## config.mk

```make
export PLATFORM = asap7
export DESIGN_NAME = mac_engine
export DESIGN_NICKNAME = d
export VERILOG_FILES = /design/src/rtl/mac_pkg.sv /design/src/rtl/mac_adder_tree.sv /design/src/rtl/mac_engine.sv
export SDC_FILE = /design/constraint.sdc
export NUM_CORES = 2
export LEC_CHECK = 0
export ABC_CLOCK_PERIOD_IN_PS = 860
export BUFFER_PORTS_ARGS = -buffer_cell BUFx4_ASAP7_75t_R
export CAP_MARGIN = 10
export CORE_MARGIN = 1
export CORE_UTILIZATION = 65
export CORNER = BC
export DETAILED_ROUTE_END_ITERATION = 12
export GPL_ROUTABILITY_DRIVEN = 0
export GPL_TIMING_DRIVEN = 0
export PLACE_DENSITY = 0.85
export SETUP_SLACK_MARGIN = 15.0
export SYNTH_ARGS = -nofsm -noshare
export SYNTH_HDL_FRONTEND = slang
export SYNTH_SLANG_ARGS = --single-unit
```

## constraint.sdc

```tcl
# times in ps, capacitances in fF
create_clock -name clk -period 860 [get_ports clk]
set_input_delay 258 -clock clk [delete_from_list [all_inputs] [get_ports clk]]
set_output_delay 258 -clock clk [all_outputs]
set_load 1 [all_outputs]
```

## src/rtl/mac_pkg.sv

```systemverilog
// Shared defaults, result-width derivation and pipeline tag for the MAC engine.
// Latency: none, definitions only.
// Backpressure: none, definitions only.
package mac_pkg;

    localparam int TAPS_DEF      = 9;
    localparam int DW_DEF        = 8;
    localparam int MAX_BEATS_DEF = 16;

    // Result width that holds a full-length accumulation without wrapping.
    function automatic int calc_ow(input int taps, input int dw, input int max_beats);
        return 2 * dw + $clog2(taps) + $clog2(max_beats);
    endfunction

    // Number of operands left after `lvl` rounds of pairwise reduction of `n` operands.
    function automatic int level_count(input int n, input int lvl);
        return (n + (1 << lvl) - 1) >> lvl;
    endfunction

    typedef struct packed {
        logic valid;
        logic first;
        logic last;
        logic signed_mode;
    } tag_t;

endpackage

```

## src/rtl/mac_adder_tree.sv

```systemverilog
// Pairwise reduction of N OW-bit operands to one sum; an odd operand passes through to the next level.
// Latency: combinational; the parent registers the output.
// Backpressure: none, pure logic.
module mac_adder_tree
    import mac_pkg::*;
#(
    parameter int N  = 9,
    parameter int OW = 24
) (
    input  logic [N*OW-1:0] operands,
    output logic [OW-1:0]   sum
);

    localparam int LEVELS = $clog2(N);

    for (genvar l = 0; l < LEVELS; l++) begin : g_lvl
        localparam int CIN  = level_count(N, l);
        localparam int COUT = level_count(N, l + 1);

        logic [CIN*OW-1:0]  vin;
        logic [COUT*OW-1:0] vout;

        if (l == 0) begin : g_src
            assign vin = operands;
        end else begin : g_src
            assign vin = g_lvl[l-1].vout;
        end

        for (genvar i = 0; i < COUT; i++) begin : g_node
            if (2 * i + 1 < CIN) begin : g_add
                assign vout[i*OW +: OW] = vin[2*i*OW +: OW] + vin[(2*i+1)*OW +: OW];
            end else begin : g_pass
                assign vout[i*OW +: OW] = vin[2*i*OW +: OW];
            end
        end
    end

    assign sum = g_lvl[LEVELS-1].vout;

endmodule

```

## src/rtl/mac_engine.sv

```systemverilog
// Pipelined multi-beat multiply-accumulate: TAPS products per beat, registered adder tree, cross-beat accumulator.
// Latency: 3 cycles from accepted last beat to out_valid (multiply, reduce, accumulate stages).
// Backpressure: a held result (out_valid && !out_ready) freezes every stage and drops in_ready.
module mac_engine
    import mac_pkg::*;
#(
    parameter int  TAPS      = TAPS_DEF,
    parameter int  DW        = DW_DEF,
    parameter int  MAX_BEATS = MAX_BEATS_DEF,
    localparam int OW        = calc_ow(TAPS, DW, MAX_BEATS)
) (
    input  logic               clk,
    input  logic               rst,
    input  logic               signed_mode,
    input  logic               in_valid,
    output logic               in_ready,
    input  logic               in_first,
    input  logic               in_last,
    input  logic [TAPS*DW-1:0] a_data,
    input  logic [TAPS*DW-1:0] x_data,
    output logic               out_valid,
    input  logic               out_ready,
    output logic [OW-1:0]      out_data,
    output logic               err
);

    localparam int PW = 2 * DW;
    localparam int CW = $clog2(MAX_BEATS) + 1;

    logic               en;
    logic               accept;
    logic               orphan;
    logic               overrun;
    logic               reopen;
    logic               open_acc;
    logic [CW-1:0]      beat_cnt;

    logic [TAPS*PW-1:0] prod;
    tag_t               s1_tag;
    logic [TAPS*PW-1:0] s1_prod;

    logic [TAPS*OW-1:0] ext;
    logic [OW-1:0]      tree_sum;
    logic               s2_valid;
    logic               s2_first;
    logic               s2_last;
    logic [OW-1:0]      s2_sum;

    logic [OW-1:0]      acc;
    logic [OW-1:0]      acc_next;

    // One enable for the whole pipeline: only a result that is held back stalls it.
    assign en       = !out_valid || out_ready;
    assign in_ready = en;
    assign accept   = in_valid && en;

    // Protocol classification of the beat being accepted this cycle.
    assign orphan  = accept && !in_first && !open_acc;
    assign overrun = accept && !in_first && open_acc && (beat_cnt >= CW'(MAX_BEATS));
    assign reopen  = accept && in_first && open_acc;

    // Track whether an accumulation is open and how many beats it has taken; flag protocol errors.
    always_ff @(posedge clk) begin
        if (rst) begin
            open_acc <= 1'b0;
            beat_cnt <= '0;
            err      <= 1'b0;
        end else if (accept) begin
            if (in_first) begin
                beat_cnt <= CW'(1);
                open_acc <= !in_last;
            end else if (open_acc) begin
                if (!overrun) begin
                    beat_cnt <= beat_cnt + 1'b1;
                end
                if (in_last) begin
                    open_acc <= 1'b0;
                end
            end
            if (orphan || overrun || reopen) begin
                err <= 1'b1;
            end
        end
    end

    // Per-tap products; the beat's own mode picks sign or zero extension of the operands.
    always_comb begin
        prod = '0;
        for (int j = 0; j < TAPS; j++) begin
            if (signed_mode) begin
                prod[j*PW +: PW] = {{DW{a_data[j*DW + DW - 1]}}, a_data[j*DW +: DW]}
                                 * {{DW{x_data[j*DW + DW - 1]}}, x_data[j*DW +: DW]};
            end else begin
                prod[j*PW +: PW] = {{DW{1'b0}}, a_data[j*DW +: DW]}
                                 * {{DW{1'b0}}, x_data[j*DW +: DW]};
            end
        end
    end

    // S1: capture products and tags; an orphan beat is swallowed since there is nothing to add it to.
    always_ff @(posedge clk) begin
        if (rst) begin
            s1_tag <= '0;
        end else if (en) begin
            s1_tag.valid       <= accept && !orphan;
            s1_tag.first       <= in_first;
            s1_tag.last        <= in_last;
            s1_tag.signed_mode <= signed_mode;
        end
    end

    // S1 product data carries no control meaning, so it needs no reset.
    always_ff @(posedge clk) begin
        if (en) begin
            s1_prod <= prod;
        end
    end

    // Widen each product to the result width according to the mode it was computed in.
    always_comb begin
        ext = '0;
        for (int j = 0; j < TAPS; j++) begin
            if (s1_tag.signed_mode) begin
                ext[j*OW +: OW] = {{(OW-PW){s1_prod[j*PW + PW - 1]}}, s1_prod[j*PW +: PW]};
            end else begin
                ext[j*OW +: OW] = {{(OW-PW){1'b0}}, s1_prod[j*PW +: PW]};
            end
        end
    end

    mac_adder_tree #(
        .N  (TAPS),
        .OW (OW)
    ) u_tree (
        .operands (ext),
        .sum      (tree_sum)
    );

    // S2: register the reduced beat sum with its framing tags.
    always_ff @(posedge clk) begin
        if (rst) begin
            s2_valid <= 1'b0;
            s2_first <= 1'b0;
            s2_last  <= 1'b0;
            s2_sum   <= '0;
        end else if (en) begin
            s2_valid <= s1_tag.valid;
            s2_first <= s1_tag.first;
            s2_last  <= s1_tag.last;
            s2_sum   <= tree_sum;
        end
    end

    // A first beat restarts the running sum, discarding whatever was open.
    assign acc_next = s2_first ? s2_sum : acc + s2_sum;

    // S3: accumulate and present the result on the last beat; hold it until taken.
    always_ff @(posedge clk) begin
        if (rst) begin
            acc       <= '0;
            out_valid <= 1'b0;
            out_data  <= '0;
        end else begin
            if (en && s2_valid) begin
                acc <= acc_next;
            end
            if (en && s2_valid && s2_last) begin
                out_valid <= 1'b1;
                out_data  <= acc_next;
            end else if (out_ready) begin
                out_valid <= 1'b0;
            end
        end
    end

endmodule

```

==> Word level (Yosys, flattened, before mapping) <==
Index checks and enable logic that the tools add are counted.
{ "word_totals": {"register_bits": 231, "input_bits": 151, "out_inout_bits": 27, "word_cells": 94} }
{ "op_classes": {"addsub": 10, "n_mul": 18, "order_cmp": 1, "eq_ne": 1, "n_mux": 27, "reduce_logical": 22} }
{ "op_table": {"columns": ["operator", "n"], "rows": [
  ["8-bit by 8-bit multiplier with 16-bit output", 18],
  ["24-bit two-way mux", 10],
  ["24-bit adder", 9],
  ["16-bit two-way mux", 9],
  ["5-bit two-way mux", 3],
  ["1-bit logical AND", 10],
  ["5-bit by 1-bit adder with 5-bit output, second input constant", 1],
  ["5-bit greater-or-equal comparator, second input constant", 1],
  ["1-bit logical NOT", 5],
  ["1-bit two-way mux", 5],
  ["2-bit nonzero test", 2],
  ["1-bit logical OR", 3],
  ["3-bit AND reduction", 1],
  ["2-bit != test, second input constant", 1],
  ["2-bit AND reduction", 1]
]} }

==> Logic depth before layout (Yosys ltp) <==
{ "depth": {"depth_word": 9, "ltp_mapped": 25, "depth_no_buf": 24} }

==> Modules after synthesis <==
Synthesis repeated with hierarchy kept, for this count alone.
{ "hier_totals": {"hier_cells": 6204, "hier_area_um2": 737.646} }
{ "modules_own_cells": {"columns": ["mod", "n_inst", "cells_per_inst", "area_per_inst_um2", "seq_area_each_um2"], "rows": [
  ["mac_engine", 1, 5681, 675.506, 67.360],
  ["mac_adder_tree", 1, 523, 62.140, 0.000]
]} }

==> Least setup slack after synthesis <==
No wires, ideal clock.
{ "synth_path": {"kind": "input -> register", "from": "input port a_data[32]", "to": "register s1_prod[78]", "setup_time_ps": 15.3, "arrival_ps": 781.7, "required_time_ps": 844.7, "setup_slack_ps": 63.0, "cell_stages": 24, "path_buffers": 1, "cell_sequence": "BUFx2 -> AND2x2 -> AND2x2 -> FAx1 -> XNOR2x2 -> XOR2x2 -> XNOR2x2 -> MAJx2 -> FAx1 -> INVx1 -> FAx1 -> INVx1 -> FAx1 -> MAJx2 -> MAJx2 -> OA21x2 -> OA21x2 -> OA22x2 -> INVx1 -> OA21x2 -> AO21x1 -> AO22x1 -> XNOR2x2 -> OA222x2"} }
{ "synth_via": {"elab_chain_cells": 2, "word_cells_on_any_way": 3, "classes_between": "mul: 2; mux: 1"} }
{ "synth_lines": {"columns": ["element", "line_no", "rtl"], "rows": [
  ["start, declared", "mac_engine.sv:19", "input logic [TAPS*DW-1:0] a_data,"],
  ["8-bit by 8-bit multiplier with 16-bit output, on equally long branches", "mac_engine.sv:95, mac_engine.sv:92", null],
  ["16-bit two-way mux (*)", "mac_engine.sv:90", "if (signed_mode) begin"],
  ["end signal, assigned", "mac_engine.sv:115", "s1_prod <= prod;"],
  ["end, declared", "mac_engine.sv:40", "logic [TAPS*PW-1:0] s1_prod;"]
]} }
Every way passes the cells marked *; elsewhere a longest branch is shown, timed or not.
A chain may end at the register's enable or synchronous reset.

==> Worst setup path in the final report <==
{ "layout_path": {"from": "input port x_data[66]", "to": "register s1_prod[142]"} }
{ "layout_via": {"elab_chain_cells": 2, "word_cells_on_any_way": 3, "classes_between": "mul: 2; mux: 1"} }
{ "layout_lines": {"columns": ["element", "line_no", "rtl"], "rows": [
  ["start, declared", "mac_engine.sv:20", "input logic [TAPS*DW-1:0] x_data,"],
  ["8-bit by 8-bit multiplier with 16-bit output, on equally long branches", "mac_engine.sv:95, mac_engine.sv:92", null],
  ["16-bit two-way mux (*)", "mac_engine.sv:90", null]
]} }
Marked as above.

==> metrics.csv <==
stage,metric,value,unit
logic_synthesis,yosys_warnings,1,
clocking,postCtsHoldBufs,0,
floorplanning,core,1070,sq um
clocking,cts_tree,built,
sta,final-hold-violation-count,0,
sta,final-setup-viol-count,0,
clocking,clk_pin_slew,17,ps
logic_synthesis,synth_area,703,sq um
sta,skew,8.40,ps
layout,stdcell_area,726,sq um
job,timing.max_cap.violations,0,
layout,final_cells,6245,
floorplanning,die_y,34.9,um
layout,area_growth,3.35,%
placed_design,portBuffers,86,
clocking,clockBufferDepth,3,
floorplanning,initial_utilization,0.655,
layout,regArea,66.5,sq um
worst_hold_path,min_path_type,reg2reg,
logic_synthesis,syn-instance-count,5832,
clocking,cts_buffers,14,
sta,worst_slew_pin_slew,136,ps
sta,worst_slack,93.2,ps
clocking,cts_setup_buffers,0,
critical_path,r2r_start,s1_prod[4],
run_status,outcome,"finished, final reports clean",
logic_synthesis,seq_area_frac_synth,0.0946,
sta,fin_tns_setup,0,ps
floorplanning,rows,121,
critical_path,endpoint_kind,register,
sta,max-slew-margin-rel,0.575,
clocking,htree_levels,1,
worst_hold_path,holdPathEnd,s1_prod[83],
detailed_routing,wl_per_cell,2.40,um
global_routing,grt_pass1_wl,23300,um
critical_path,critPathMaxFanout,10,
critical_path,worstReg2RegEnd,s2_sum[23],
critical_path,worstPathRequired,916,ps
logic_synthesis,ys_types,48,
floorplanning,dieArea,1220,sq um
critical_path,cp_cell_sequence,BUFx4 -> BUFx2 -> AND2x2 -> FAx1 -> INVx1 -> XNOR2x2 -> XNOR2x2 -> XOR2x2 -> XOR2x2 -> XNOR2x2 -> FAx1 -> INVx1 -> FAx1 -> MAJx2 -> MAJx2 -> OA21x2 -> OA21x2 -> OA22x2 -> MAJx2 -> MAJx2 -> XOR2x2 -> OR3x1 -> OA21x2 -> OA21x2,
critical_path,cp.arrival,823,ps
global_routing,grtUsageTotal,0.147,
clocking,cts_root_buffer,BUFx8,
clocking,clock_sinks,228,
detailed_routing,wl_m2,4680,um
sta,period_share,0.892,
logic_synthesis,synth_area_per_cell,0.121,sq um
critical_path,reg2reg_slack,282,ps
logic_synthesis,synthArstFlopShare,0,
critical_path,worstRegToRegCells,17,
critical_path,path_class,in2reg,
placed_design,dp_slack,23.2,ps
global_routing,grt.overflow.total,0,
placed_design,place_hpwl,12800,um
critical_path,cp-start-kind,input pin,
layout,drive_gt1_frac,0.508,
detailed_routing,post_drt_via_cell_ratio,7.74,
layout,antenna_cells,0,
worst_hold_path,hp-start,s1_prod[83],
logic_synthesis,syn-num-nets,6573,
logic_synthesis,synth_seq_cells,228,
floorplanning,num_io_pins,178,
sta,rsz0062_at_grt,false,
layout,fin_nets,6675,
sta,fmax,1.30,GHz
layout,nFillCells,5294,
detailed_routing,drc,0,
detailed_routing,dr_wl_m4,1930,um
detailed_routing,wl_m3,8000,um
global_routing,grt_pass1_vias,45200,
critical_path,crit_path_top_delay_cell,FAx1,
global_routing,grt_max_degree,28,
layout,multiInputGateArea,576,sq um
detailed_routing,totalWireLength,15000,um
sta,maxSlewViolCount,0,
clocking,cts_resized,0,
clocking,clock_latency,67,ps
sta,period_minus_slack,767,ps
critical_path,cpPeakStageDelay,50,ps
detailed_routing,drtIter0Drc,1067,
detailed_routing,ant_nets,0,
placed_design,placed_cell_area,720,sq um
detailed_routing,route.vias.total,48300,
floorplanning,dieWidth,34.9,um
detailed_routing,drt-pass1-iter-count,7,
placed_design,post-place-cells,6221,
logic_synthesis,synth_flop_cell,DFFHQNx1,
worst_hold_path,min_path_cells,1,
[synthesized netlist by cell type (all sizes together) (16+ instances only)]
cell type  instances  area share
XNOR2            848        0.19
AND3             112       0.014
OR2              106       0.013
AO221             30      0.0062
XOR2             241       0.055
MAJ              424       0.079
AO21             220       0.027
OAI21             42      0.0070
BUF              268       0.029
AND2             671       0.084
DFFHQN           228       0.095
INV              912       0.057
NOR2             169       0.021
NAND2            305       0.038
FA               590        0.17
OR3               87       0.011
AOI21             58      0.0096
OA22              23      0.0048
OA211            109       0.018
AND4              37      0.0054
OR5               16      0.0027
OA21             196       0.028
[cell families after synthesis]
logic type / synth area share
buf+inv: 0.0855
compound gates: 0.125
xor+xnor: 0.249
simple gates: 0.195
flops: 0.0946
fa+ha+maj: 0.251
[cell usage in the layout, fill, tap and decap left out, drive strengths merged, types with 37 or more instances in the layout]
cell	n
XNOR2	848
OA211	109
INV	916
FA	590
AND2	671
AND3	112
XOR2	241
MAJ	424
BUF	372
OA21	196
NAND2	305
OAI21	42
OR2	106
AO21	220
AND4	37
OR3	87
NOR2	169
AOI21	58
DFFHQN	228
[layout make-up]
class / count / area share
plain buffers: 268 / 0.0278
clock buffers: 18 / 0.00660
clock inverters: 6 / 0.00153
inverters: 912 / 0.0549
multi-input cells: 4424 / 0.793
flip-flops and latches: 228 / 0.0915
well taps: 303 / 0.0122
repair buffers: 86 / 0.0121
[worst max path at each step]
stage | startpoint | to | slack, ps
5_1_grt | x_data[66] | s1_prod[142] | 82
3_5_place_dp | x_data[66] | s1_prod[142] | 23
2_1_floorplan | a_data[32] | s1_prod[78] | 63
6_report | x_data[66] | s1_prod[142] | 93
4_1_cts | x_data[66] | s1_prod[142] | 94
3_3_place_gp | x_data[66] | s1_prod[142] | 28
[worst max-delay path: cells and delay by family]
kind                     cells  cell delay [ps]
AND/OR/NAND/NOR              2               35
AO/OA/AOI/OAI                5               88
buffers and inverters        4               75
XOR/XNOR                     6              160
adder cells (fa/ha/maj)      7              201
[stage by stage]
step,hold slack (ps),util
6_report,35.7,0.677
5_1_grt,36.6,0.677
4_1_cts,35.5,0.677
3_5_place_dp,35.1,0.672
3_3_place_gp,35.0,0.672
2_1_floorplan,34.0,-
[layer usage]
metal	GRT usage	vias up	part of all wire
M6	0.000502	0	0.0011
M7	0	-	0
M2	0.326	27500	0.31
M4	0.0336	283	0.13
M1	-	17300	-
M3	0.327	3196	0.53
M5	0.0202	12	0.024
[sequential cells by signal, summed over array words and instances, names as in the netlist]
| register | cells |
|---|---|
| s2_sum | 21 |
| out_valid | 1 |
| err | 1 |
| s2_last | 1 |
| out_data | 24 |
| acc | 24 |
| s2_first | 1 |
| s1_prod | 144 |
| open_acc | 1 |
| s2_valid | 1 |
| beat_cnt | 5 |
| s1_tag | 4 |
Power is left out: the tool's default activity adds up to more than one toggle a clock period on the data nets, which glitch-free logic cannot reach.
